File: src/rtl/demux_pkg.sv
// ---------------------------------------------------------------------------
// demux_pkg
// Shared definitions for the 1-to-4 stream demultiplexer:
//   NUM_CH      number of output channels
//   SEL_W       width of the channel select
//   state_e     packet-framing FSM state (IDLE / PKT)
//   sel_onehot  channel select -> one-hot channel enable
// ---------------------------------------------------------------------------
package demux_pkg;

    localparam int NUM_CH = 4;
    localparam int SEL_W  = 2;

    typedef enum logic {
        IDLE = 1'b0,
        PKT  = 1'b1
    } state_e;

    function automatic logic [NUM_CH-1:0] sel_onehot(input logic [SEL_W-1:0] sel);
        logic [NUM_CH-1:0] oh;
        oh      = '0;
        oh[sel] = 1'b1;
        return oh;
    endfunction

endpackage

File: src/rtl/demux_slot.sv
// ---------------------------------------------------------------------------
// demux_slot
// One-entry output register with valid/ready handshake and a same-cycle
// refill path: a beat draining this cycle can be replaced by a new one.
//   clk, rst_n   clock, synchronous active-low reset
//   load_i       write data_i/last_i into the slot this cycle
//   data_i       payload to store
//   last_i       packet-end flag to store
//   ready_i      downstream consumer ready
//   valid_o      slot holds a beat
//   data_o       stored payload
//   last_o       stored packet-end flag
//   free_o       slot can take a beat this cycle (empty, or draining now)
// ---------------------------------------------------------------------------
module demux_slot #(
    parameter int WIDTH = 8
) (
    input  logic             clk,
    input  logic             rst_n,
    input  logic             load_i,
    input  logic [WIDTH-1:0] data_i,
    input  logic             last_i,
    input  logic             ready_i,
    output logic             valid_o,
    output logic [WIDTH-1:0] data_o,
    output logic             last_o,
    output logic             free_o
);

    logic             valid_q, valid_d;
    logic [WIDTH-1:0] data_q,  data_d;
    logic             last_q,  last_d;

    // NOTE: every signal gets a default before any branch, so no path
    // leaves it unassigned and no latch is inferred.
    always_comb begin
        valid_d = valid_q;
        data_d  = data_q;
        last_d  = last_q;
        if (load_i) begin
            // Refill wins over drain: a beat leaving this cycle is replaced.
            valid_d = 1'b1;
            data_d  = data_i;
            last_d  = last_i;
        end else if (ready_i) begin
            valid_d = 1'b0;
        end
    end

    // NOTE: state updates use non-blocking assignments so all registers
    // sample their inputs from the same pre-edge values.
    always_ff @(posedge clk) begin
        if (!rst_n) begin
            // NOTE: payload is reset too, because out_data must read zero
            // after reset, not just out_valid.
            valid_q <= 1'b0;
            data_q  <= '0;
            last_q  <= 1'b0;
        end else begin
            valid_q <= valid_d;
            data_q  <= data_d;
            last_q  <= last_d;
        end
    end

    assign valid_o = valid_q;
    assign data_o  = data_q;
    assign last_o  = last_q;
    assign free_o  = !valid_q || ready_i;

endmodule

File: src/rtl/demux1_4_stream.sv
// ---------------------------------------------------------------------------
// demux1_4_stream
// Registered 1-to-4 stream demultiplexer with packet framing. The channel is
// taken from {s1,s2} on the first beat of a packet and held until the last
// beat is accepted. Each channel has its own one-entry output slot, so a
// stalled consumer only blocks the input, never the other channels.
//   clk, rst_n   clock, synchronous active-low reset
//   in_data      input payload
//   in_last      input beat ends the packet
//   in_valid     input beat present
//   in_ready     block accepts a beat this cycle
//   s1, s2       channel select (s1 = MSB)
//   out_data     channel k payload at [k*WIDTH +: WIDTH]
//   out_last     per-channel packet-end flag
//   out_valid    per-channel beat present
//   out_ready    per-channel consumer ready
//   busy         packet in progress, select locked
// ---------------------------------------------------------------------------
module demux1_4_stream
    import demux_pkg::*;
#(
    parameter int WIDTH = 8
) (
    input  logic                    clk,
    input  logic                    rst_n,
    input  logic [WIDTH-1:0]        in_data,
    input  logic                    in_last,
    input  logic                    in_valid,
    output logic                    in_ready,
    input  logic                    s1,
    input  logic                    s2,
    output logic [NUM_CH*WIDTH-1:0] out_data,
    output logic [NUM_CH-1:0]       out_last,
    output logic [NUM_CH-1:0]       out_valid,
    input  logic [NUM_CH-1:0]       out_ready,
    output logic                    busy
);

    state_e            state_q, state_d;
    logic [SEL_W-1:0]  lk_q, lk_d;
    logic [SEL_W-1:0]  sel;
    logic [SEL_W-1:0]  eff_ch;
    logic [NUM_CH-1:0] load;
    logic [NUM_CH-1:0] slot_free;
    logic              in_xfer;

    assign sel = {s1, s2};

    // State register and locked channel.
    always_ff @(posedge clk) begin
        if (!rst_n) begin
            state_q <= IDLE;
            lk_q    <= '0;
        end else begin
            state_q <= state_d;
            lk_q    <= lk_d;
        end
    end

    // Next-state logic: lock on a non-final first beat, unlock on last.
    always_comb begin
        state_d = state_q;
        lk_d    = lk_q;
        case (state_q)
            IDLE: begin
                if (in_xfer && !in_last) begin
                    state_d = PKT;
                    lk_d    = sel;
                end
            end
            PKT: begin
                if (in_xfer && in_last) begin
                    state_d = IDLE;
                end
            end
            default: state_d = IDLE;
        endcase
    end

    // Outputs: channel routing and handshake. in_ready depends only on
    // state and slot occupancy, never on in_valid.
    always_comb begin
        eff_ch   = (state_q == PKT) ? lk_q : sel;
        in_ready = rst_n && slot_free[eff_ch];
        in_xfer  = in_valid && in_ready;
        load     = in_xfer ? sel_onehot(eff_ch) : '0;
        busy     = (state_q == PKT);
    end

    for (genvar k = 0; k < NUM_CH; k++) begin : g_slot
        demux_slot #(.WIDTH(WIDTH)) u_slot (
            .clk     (clk),
            .rst_n   (rst_n),
            .load_i  (load[k]),
            .data_i  (in_data),
            .last_i  (in_last),
            .ready_i (out_ready[k]),
            .valid_o (out_valid[k]),
            .data_o  (out_data[k*WIDTH +: WIDTH]),
            .last_o  (out_last[k]),
            .free_o  (slot_free[k])
        );
    end

endmodule

File: config.mk
export PLATFORM = asap7
export DESIGN_NAME = demux1_4_stream
export DESIGN_NICKNAME = d
export VERILOG_FILES = /design/src/rtl/demux_pkg.sv /design/src/rtl/demux_slot.sv /design/src/rtl/demux1_4_stream.sv
export SDC_FILE = /design/constraint.sdc
export NUM_CORES = 1
export LEC_CHECK = 0
export BUFFER_PORTS_ARGS = -buffer_cell BUFx2_ASAP7_75t_R
export CAP_MARGIN = 10
export CORE_AREA = 1.2 1.2 9.7 9.9
export CORNER = WC
export CTS_CLUSTER_SIZE = 40
export DETAILED_ROUTE_END_ITERATION = 16
export DIE_AREA = 0 0 10.9 11.1
export PLACE_DENSITY = 0.75
export SETUP_SLACK_MARGIN = 50.0
export SKIP_LAST_GASP = 1
export SYNTH_ARGS = -nofsm -noshare
export SYNTH_HDL_FRONTEND = slang
export SYNTH_HIERARCHICAL = 1
export SYNTH_MINIMUM_KEEP_SIZE = 0
export SYNTH_SLANG_ARGS = --single-unit
File: constraint.sdc
# times in ps, capacitances in fF
create_clock -name clk -period 555 [get_ports clk]
set_input_delay 27.75 -clock clk [delete_from_list [all_inputs] [get_ports clk]]
set_output_delay 27.75 -clock clk [all_outputs]
set_load 5 [all_outputs]
==> results of run 1 <==
## power groups by stage
stage	clock network (mW)	logic (mW)	registers (mW)
2_1_floorplan	0	0.0166	0.0789
3_3_place_gp	0	0.0194	0.0795
3_5_place_dp	0	0.0196	0.0795
4_1_cts	0.0396	0.0204	0.0764
5_1_grt	0.0417	0.0215	0.0766
6_report	0.0391	0.0205	0.0764
## final cells by class
cell class                      instances  area, um2  share of cell area, %
Multi-Input combinational cell        150       14.2                   38.9
Sequential cell                        43       12.6                   34.4
Clock buffer                            6      0.569                   1.56
Inverter                               50       2.23                   6.11
Timing Repair Buffer                   68       4.96                   13.6
Tap cell                               62       1.81                   4.95
Clock inverter                          2      0.175                  0.479
## timing repair
| item | CTS | global route |
|---|---|---|
| hold endpoints to repair | 4 | 5 |
| endpoints found under the setup margin | 36 | 32 |
| hold buffers | 4 | 2 |
| gates resized for setup | 2 | 1 |
| setup buffers | 2 | 0 |
## worst paths after layout
path / startpoint / endpoint / slack, ps
worst max register to register: g_slot[2].u_slot/valid_o$_SDFFE_PN0P_ / g_slot[2].u_slot/data_o[6]$_SDFFE_PN0P_ / 40
worst min register to register: g_slot[1].u_slot/data_o[7]$_SDFFE_PN0P_ / g_slot[1].u_slot/data_o[7]$_SDFFE_PN0P_ / 108
worst min-delay path: out_ready[3] / g_slot[3].u_slot/valid_o$_SDFFE_PN0P_ / 6
worst max-delay path: g_slot[2].u_slot/valid_o$_SDFFE_PN0P_ / g_slot[2].u_slot/data_o[6]$_SDFFE_PN0P_ / 40
## registers in the layout, summed over array words and instances, names as in the netlist
signal and count:
lk_q 2, busy 1, g_slot.u_slot/last_o 4, g_slot.u_slot/valid_o 4, g_slot.u_slot/data_o 32
## per-stage QoR
| stage | instance area (um2) | hold WS [ps] |
|---|---|---|
| 6_report | 36.5 | 6.06 |
| 5_1_grt | 36.5 | 1.92 |
| 4_1_cts | 36.3 | 2.44 |
| 3_5_place_dp | 35.1 | 82.4 |
| 3_3_place_gp | 35.1 | 82.5 |
| 2_1_floorplan | 31.3 | 32.7 |
## cells in the mapped netlist, drive strengths merged
library cell,number
INV,50
OA21,46
DFFHQN,43
NOR2,43
AND2,40
BUF,16
AND3,7
AND4,5
OA211,3
NAND2,2
AO211,1
AO21,1
AO32,1
OR3,1
## logic make-up after synthesis
logic type             count (synthesis)  synth area share (%)
AOI/OAI and AO/OA                     52                  17.5
DFF                                   43                  40.0
and+or+nand+nor                       98                  27.6
buffers and inverters                 66                  14.9
## worst max-delay path: stages, from the launching register on
cell	delay (ps)
DFFHQNx1	98
NOR2x1	29
INVx1	23
AND2x2	33
AO32x1	46
OR3x1	55
OA211x2	68
OA21x2	70
AND2x2	53
OA21x2	36
## metal layers
metal	share of wire (%)	GRT usage (%)	routed length [um]	vias up
M5	3.8	1.83	22	0
M1	-	-	-	904
M7	0	0	0	-
M4	11	3.20	64	32
M6	0	0	0	0
M2	44	13.6	251	1038
M3	41	10.1	237	127
==> metrics.md, run 1 <==
| Metric | Value |
|---|---|
| DR vias/cell | 5.51 |
| First-pass GRT wire length | 906 um |
| Worst Skew | ~8.8 ps |
| Share of the synthesized area in the top cell type | between 40% and 50% |
| Drt total wl | 576 um |
| Min Tclk post-route | 515 ps |
| Unique cell type count in the Yosys netlist | 17 |
| Synth warnings | 36 |
| Non-filler cells, final | 381 |
| Die Span X | 10.9 um |
| RSZ-0062 raised after global routing | yes |
| Sequential-to-total area share from yosys stat | 40.0% |
| TritonCTS clock tree | done |
| ANT cells | 0 |
| Die Span Y | between 10 and 15 um |
| Combinational share of power | 15.1% |
| Drt first pass iters | 2 |
| Sw Pwr | 0.0372 mW |
| TNS Setup | 0 ps |
| Die area | 121 um2 |
| GRT Total Usage | 5.86% |
| Max-slew violations | 0 |
| Placed insts | 365 |
| Post-synth net total | 277 |
| Outcome | finished, final reports clean |
| Tcrit/Tclk final | 92.9% |
| Top cells by area, synth | DFFHQNx1, OA21x2, NOR2x1, AND2x2, INVx1 |
| Gr ovfl total | 0 |
| Clock Latency Late Sink | 84 ps |
| Core area | 70.5 um2 |
| Largest net degree at the start of global routing | 46 |
| Final core utilization | 51.8% |
| Drt wl/cell | 1.51 um |
| GP Congestion | 0.518 |
| Ports | 60 |
| Internal power | 0.0982 mW |
| Leakage | 573 nW |
| Clk pwr share | 28.8% |
| Final setup fails | 0 |
| Final Power | 0.136 mW |
| Clk slew on worst S/H paths | about 64 ps |
| First DRT Iteration DRCs | 24 |
| Hold Fails Final Rpt | 0 |
| Post-place setup slack | around 44 ps |
| Synth Cell Area | 31.3 um2 |
| Port-buffer cells | 59 |
| Layout Nets | 336 |
| CP max FO | 19 |
| Commonest non-fill, non-tap cell in the layout | BUFx2 |
| Hold path depth | 4 |
| PD cells | 3720 nW/um2 |
| Headroom to the max-slew limit | 25.3% |
| Min-Delay Path Class | in -> reg |
| Crit path DAT | 599 ps |
| DR vias | 2,101 |
| Clock buffer count from CTS | 5 |
| Synth Instances | 259 |
| Flops & latches, synth | 43 |
| Clk sink count | 43 |
| Initial Utilization | 44.4% |
| Most frequent cells in the layout | BUFx2, INVx1, OA21x2 |
| Syn avg cell area | 0.121 um2 |
| # DRC | 0 |
| Maximum vdd drop | 1.46 mV |
| Nature of the critical path startpoint | register |
| Root Driver | BUFx2 |
| PnR worst setup slack | 39.6 ps |
| Net switching fraction of the power | between 20% and 30% |
| Share of cells above drive strength 1 | 52.7% |
| Depth of the worst register-to-register path | 9 |
| Clk buf depth | 2 |
| WS Path Type | reg -> reg |
| Htree depth | 2 |
| Post-DP HPWL | 428 um |
| Post-detailed-route count of antenna-violating nets | 0 |
| Max capacitance violation total | 0 |
| Area Overhead vs Synth | 16.5% |
| Fill cells | 399 |
| Required time worst endpoint | 638 ps |
| Vias in the first global route | between 1,500 and 2,000 |
| CP endpoint kind | register |
| Max Freq | about 1900 MHz |
| Seq pwr share | a little under three fifths |
| Row cnt | 31 |
| Tightest Pin Transition | 239 ps |
| Yosys top cell by area | DFFHQNx1 |
Power figures use the tool's default switching activity.
==> run 2, diff against run 1 <==
- TNS_END_PERCENT: not set -> 20
- clock period: 555 -> 670 ps (I/O delays scaled with it)
==> metrics.md, run 2 (synthesis gave the netlist of run 1 again) <==
| Metric | Value |
|---|---|
| Outcome | finished, final reports clean |
| Storage element area | 12.5 um2 |
| Gr ovfl total | 0 |
| Worst setup path end | g_slot[0].u_slot/data_o[4]$_SDFFE_PN0P_ |
| Clk slew on worst S/H paths | 57 ps |
| R2r startpoint | busy$_SDFF_PN0_ |
| Crit path from | busy$_SDFF_PN0_ |
| Worst reg-to-reg setup slack | 146 ps |
| Clk sink count | between 40 and 50 |
| First-pass GRT wire length | 922 um |
| Commonest non-fill, non-tap cell in the layout | BUFx2 |
| Min-Delay Path Class | in -> reg |
| Depth of the worst register-to-register path | 7 |
| Reg2reg end | g_slot[0].u_slot/data_o[4]$_SDFFE_PN0P_ |
| RSZ-0062 raised after global routing | no |
| PD cells | roughly 3000 nW/um2 |
| Drt wl/cell | 1.54 um |
| GP Congestion | around 0.52 |
| M2 WL | 261 um |
| Area Overhead vs Synth | 15.0% |
| CP top delay family | compound AO/OA/AOI/OAI gates |
| Max-slew violations | 0 |
| Required time worst endpoint | about 730 ps |
| Die Span X | 10.9 um |
| Vias in the first global route | 1,941 |
| Clock buffer count from CTS | 5 |
| Tightest Pin Transition | 137 ps |
| Leakage | roughly 560 nW |
| Crit path DAT | just under 600 ps |
| Core area | roughly 70 um2 |
| Die Span Y | 11.1 um |
| Initial Utilization | between 40 and 50% |
| Hold Fails Final Rpt | 0 |
| Largest net degree at the start of global routing | 27 |
| First DRT Iteration DRCs | 54 |
| Nature of the critical path startpoint | register |
| Max Freq | 1910 MHz |
| Ports | 60 |
| Headroom to the max-slew limit | 57.2% |
| DR vias | 2,097 |
| Post-DP HPWL | between 400 and 500 um |
| Post-CTS setup buffers | 0 |
| Root Driver | BUFx2 |
| Drt total wl | slightly below 600 um |
| TNS Setup | 0 ps |
| Max layer used | M5 |
| Htree depth | 2 |
| Share of cells above drive strength 1 | 51.7% |
| Fill cells | 398 |
| Tcrit/Tclk final | 78.2% |
| CP max FO | 19 |
| Worst path slowest cell | DFFHQNx1 |
| Die area | 121 um2 |
| Clk buf depth | 2 |
| DR vias/cell | approximately 5.6 |
| CP max stage delay | 143 ps |
| Placed insts | about 370 |
| TritonCTS clock tree | done |
| GRT Total Usage | 5.89% |
| Non-filler cells, final | 377 |
| ANT cells | 0 |
| # DRC | 0 |
| Port-buffer cells | about 60 |
| Cell count along the critical path | 7 |
| Final core utilization | 51.1% |
| WS Path Type | reg -> reg |
| Final setup fails | 0 |
| Clock Latency Late Sink | between 70 and 80 ps |
| Worst path cell trace | AND3x1, AO21x1, AO211x2, OA211x2, OA21x2, AND2x2, OA21x2 |
| M3 wire len | 244 um |
| Worst Skew | between 7 and 8 ps |
| Row cnt | 31 |
| Crit path top cell by count | OA21x2 |
| Max capacitance violation total | 0 |
| Min Tclk post-route | approximately 520 ps |
| Layout Nets | 332 |
| Largest register FFs | 32 |
| M4 WL | between 50 and 60 um |
| Most frequent cells in the layout | BUFx2, INVx1, OA21x2 |
| Maximum vdd drop | ~1 mV |
| Final Power | 0.109 mW |
| Area of the multi-input gates | 14.1 um2 |
| Drt first pass iters | 2 |
| Post-detailed-route count of antenna-violating nets | 0 |
| CP endpoint kind | register |
| WP buf/inv | 0 |
run 2: worst min path at each step:
stage / startpoint / endpoint / depth (start not counted)
6_report: out_ready[0] / g_slot[0].u_slot/valid_o$_SDFFE_PN0P_ / 4
2_1_floorplan: rst_n / lk_q[1]$_SDFFE_PN0P_ / 1
3_3_place_gp: out_ready[0] / g_slot[0].u_slot/valid_o$_SDFFE_PN0P_ / 3
3_5_place_dp: out_ready[0] / g_slot[0].u_slot/valid_o$_SDFFE_PN0P_ / 3
5_1_grt: in_data[5] / g_slot[1].u_slot/data_o[5]$_SDFFE_PN0P_ / 3
4_1_cts: out_ready[0] / g_slot[0].u_slot/valid_o$_SDFFE_PN0P_ / 4
run 2: area by class of cell:
class                      instances  share of cell area (%)
multi-input combinational        150                    39.2
sequential                        43                    34.8
timing repair buffer              64                    12.9
inverter                          50                    6.19
tap                               62                    5.02
clock buffer                       8                    1.86
run 2: routing by layer:
layer / global-route usage, % / vias up
M7: 0 / -
M6: 0 / 0
M5: 1.72 / 0
M4: 2.61 / 31
M3: 10.4 / 110
M2: 14.1 / 1060
M1: - / 896
run 2: stage by stage:
stage	cell area, um2	setup slack [ps]	hold slack [ps]
detailed placement	35.1	159	88.3
finish	36.0	146	15.2
global route	36.0	127	11.1
global placement	35.1	169	88.1
floorplan	31.3	188	38.5
CTS	36.0	147	12.8
run 2: where the power goes:
| group | leakage, nW | switching (mW) | internal, mW |
|---|---|---|---|
| Clock | 9.43 | 0.0180 | 0.0113 |
| Combinational | 443 | 0.00914 | 0.00688 |
| Sequential | 109 | 0.00147 | 0.0617 |
| Total | 562 | 0.0286 | 0.0799 |
run 2: worst register-to-register path: cells and delay by family, from the launching register on:
kind / cells / stage delay (ps)
AO/OA/AOI/OAI: 5 / 248
flip-flops: 1 / 143
AND/OR/NAND/NOR: 2 / 112
run 2: timing repair:
action,CTS,global route
hold buffers,4,0
endpoints found under the hold margin,4,0
gates resized for setup,0,0
==> run 3, diff against run 2 <==
- PLACE_DENSITY: 0.75 -> 0.77
- clock period: 670 -> 460 ps (I/O delays scaled with it)
==> metrics.md, run 3 (synthesis gave the netlist of run 1 again) <==
| Metric | Value |
|---|---|
| CP top delay family | compound AO/OA/AOI/OAI gates |
| Layout Nets | 362 |
| Max-slew violations | 0 |
| M3 wire len | ~300 um |
| Post-DP HPWL | 433 um |
| Tightest Pin Transition | 193 ps |
| Crit path from | g_slot[2].u_slot/valid_o$_SDFFE_PN0P_ |
| Depth of the worst register-to-register path | 9 |
| Port-buffer cells | 59 |
| Die Span X | 10.9 um |
| GP Congestion | 0.510 |
| Tcrit/Tclk final | 104% |
| First-pass GRT wire length | around 1 mm |
| DR vias/cell | 5.59 |
| Hold path depth | 3 |
| Outcome | finished, violations left |
| Worst path cell trace | NOR2x1, INVx1, AND2x2, AO32x1, OR3x1, OA211x2, OA21x2, NOR2x1, OA21x2 |
| Clk buf depth | 2 |
| Failing checks | setup timing |
| Row cnt | 31 |
| Post-place setup slack | -20.6 ps |
| ANT cells | 0 |
| Clock Latency Late Sink | 82 ps |
| PD cells | 4370 nW/um2 |
| PnR worst setup slack | -18.4 ps |
| Post-detailed-route count of antenna-violating nets | 0 |
| Final core utilization | 54.8% |
| Worst Skew | 9.21 ps |
| WP buf/inv | 1 |
| TritonCTS clock tree | done |
| Core area | just over 70 um2 |
| RSZ-0062 raised after global routing | yes |
| Clock buffer count from CTS | 5 |
| Htree depth | 2 |
| Share of cells above drive strength 1 | 55.9% |
| WS Path Type | reg -> reg |
| Die Span Y | 11.1 um |
| Commonest non-fill, non-tap cell in the layout | BUFx2 |
| Max layer used | M5 |
| Clk slew on worst S/H paths | 65 ps |
| GRT Total Usage | 6.48% |
| Root Driver | BUFx2 |
| Area Overhead vs Synth | 23.2% |
| Clk sink count | 43 |
| Storage element area | 12.5 um2 |
| Headroom to the max-slew limit | 39.6% |
| Nature of the critical path startpoint | register |
| Min Tclk post-route | 478 ps |
| Most frequent cells in the layout | BUFx2, INVx1, OA21x2 |
| First DRT Iteration DRCs | 35 |
| DR vias | roughly 2,300 |
| R2r startpoint | g_slot[2].u_slot/valid_o$_SDFFE_PN0P_ |
| Largest net degree at the start of global routing | 37 |
| CP endpoint kind | register |
| Largest register FFs | 32 |
| CP max stage delay | 97 ps |
| Max capacitance violation total | 0 |
| Vias in the first global route | about 2,100 |
| Gr ovfl total | 0 |
| Initial Utilization | 44.4% |
| Drt total wl | 641 um |
| Required time worst endpoint | between 500 and 600 ps |
| Drt first pass iters | 2 |
| # DRC | 0 |
| Max Freq | 2090 MHz |
| Hold EP | g_slot[0].u_slot/data_o[0]$_SDFFE_PN0P_ |
| CP max FO | 9 |
| Die area | 121 um2 |
| Hold_ws | 3.51 ps |
| Hold Fails Final Rpt | 0 |
| M4 WL | 49 um |
| Drt wl/cell | between 1.5 and 2 um |
| Maximum vdd drop | 1.55 mV |
| Reg2reg end | g_slot[0].u_slot/data_o[5]$_SDFFE_PN0P_ |
| Worst reg-to-reg setup slack | -18 ps |
| Min-Delay Path Class | in -> reg |
| Area of the multi-input gates | 14.5 um2 |
| M2 WL | 269 um |
| Ports | 60 |
| Final setup fails | 40 |
| Crit path DAT | 539 ps |
| Fill cells | around 400 |
| Worst path slowest cell | DFFHQNx1 |
| HP Start | in_data[0] |
| Leakage | just over 600 nW |
-- run 3: cell count changes in the layout (fill, tap and decap cells not counted), sizes merged --
cell	change
BUF	+26
INV	+1
OA21	+3
-- run 3: layout make-up --
cell class              count  area share [%]
clock buffers               7            1.77
clock inverters             1           0.189
inverters                  50            5.78
multi-input cells         153            37.6
flip-flops and latches     43            32.5
well taps                  62            4.68
repair buffers             91            17.5
-- run 3: how the worst max path moves through the flow --
stage | slack, ps | depth (start not counted) | to
after floorplan | -19 | 11 | g_slot[3].u_slot/data_o[0]$_SDFFE_PN0P_
after global placement | -9 | 9 | g_slot[3].u_slot/last_o$_SDFFE_PN0P_
after detailed placement | -21 | 9 | g_slot[3].u_slot/last_o$_SDFFE_PN0P_
after CTS | -15 | 9 | g_slot[0].u_slot/data_o[5]$_SDFFE_PN0P_
after global routing | -35 | 8 | in_ready
final | -18 | 9 | g_slot[0].u_slot/data_o[5]$_SDFFE_PN0P_
-- run 3: through the flow --
step | cells | TNS [ps] | cell area, um2 | total power, mW
after CTS | 396 | -367 | 37.8 | 0.168
after detailed placement | 378 | -585 | 36.1 | 0.121
after floorplan | 259 | -574 | 31.3 | 0.115
final | 407 | -510 | 38.6 | 0.169
after global routing | 407 | -1176 | 38.6 | 0.173
after global placement | 378 | -204 | 36.1 | 0.121
-- run 3: power by group --
group,switching (mW),internal [mW],total [mW]
clock network,0.0285,0.0197,0.0483
logic,0.0152,0.0130,0.0287
registers,0.00164,0.0899,0.0917
total,0.0454,0.123,0.169
-- run 3: per-layer routing --
layer	up-vias	track usage (%)
M6	0	0
M3	131	12.5
M5	0	1.76
M7	-	0
M4	32	2.52
M2	1149	14.7
M1	962	-
-- run 3: what timing repair did --
action / 4_1_cts / 5_1_grt
pin swaps: 1 / 1
gates resized for setup: 3 / 1
hold buffers: 6 / 8
gates cloned: 3 / 0
setup buffers: 1 / 3
setup endpoints to repair: 44 / 44
endpoints found under the hold margin: 10 / 20
-- run 3: tightest hold or removal path, stage by stage --
cell and delay, ps:
BUFx2 29, AND2x2 31, OA21x2 34
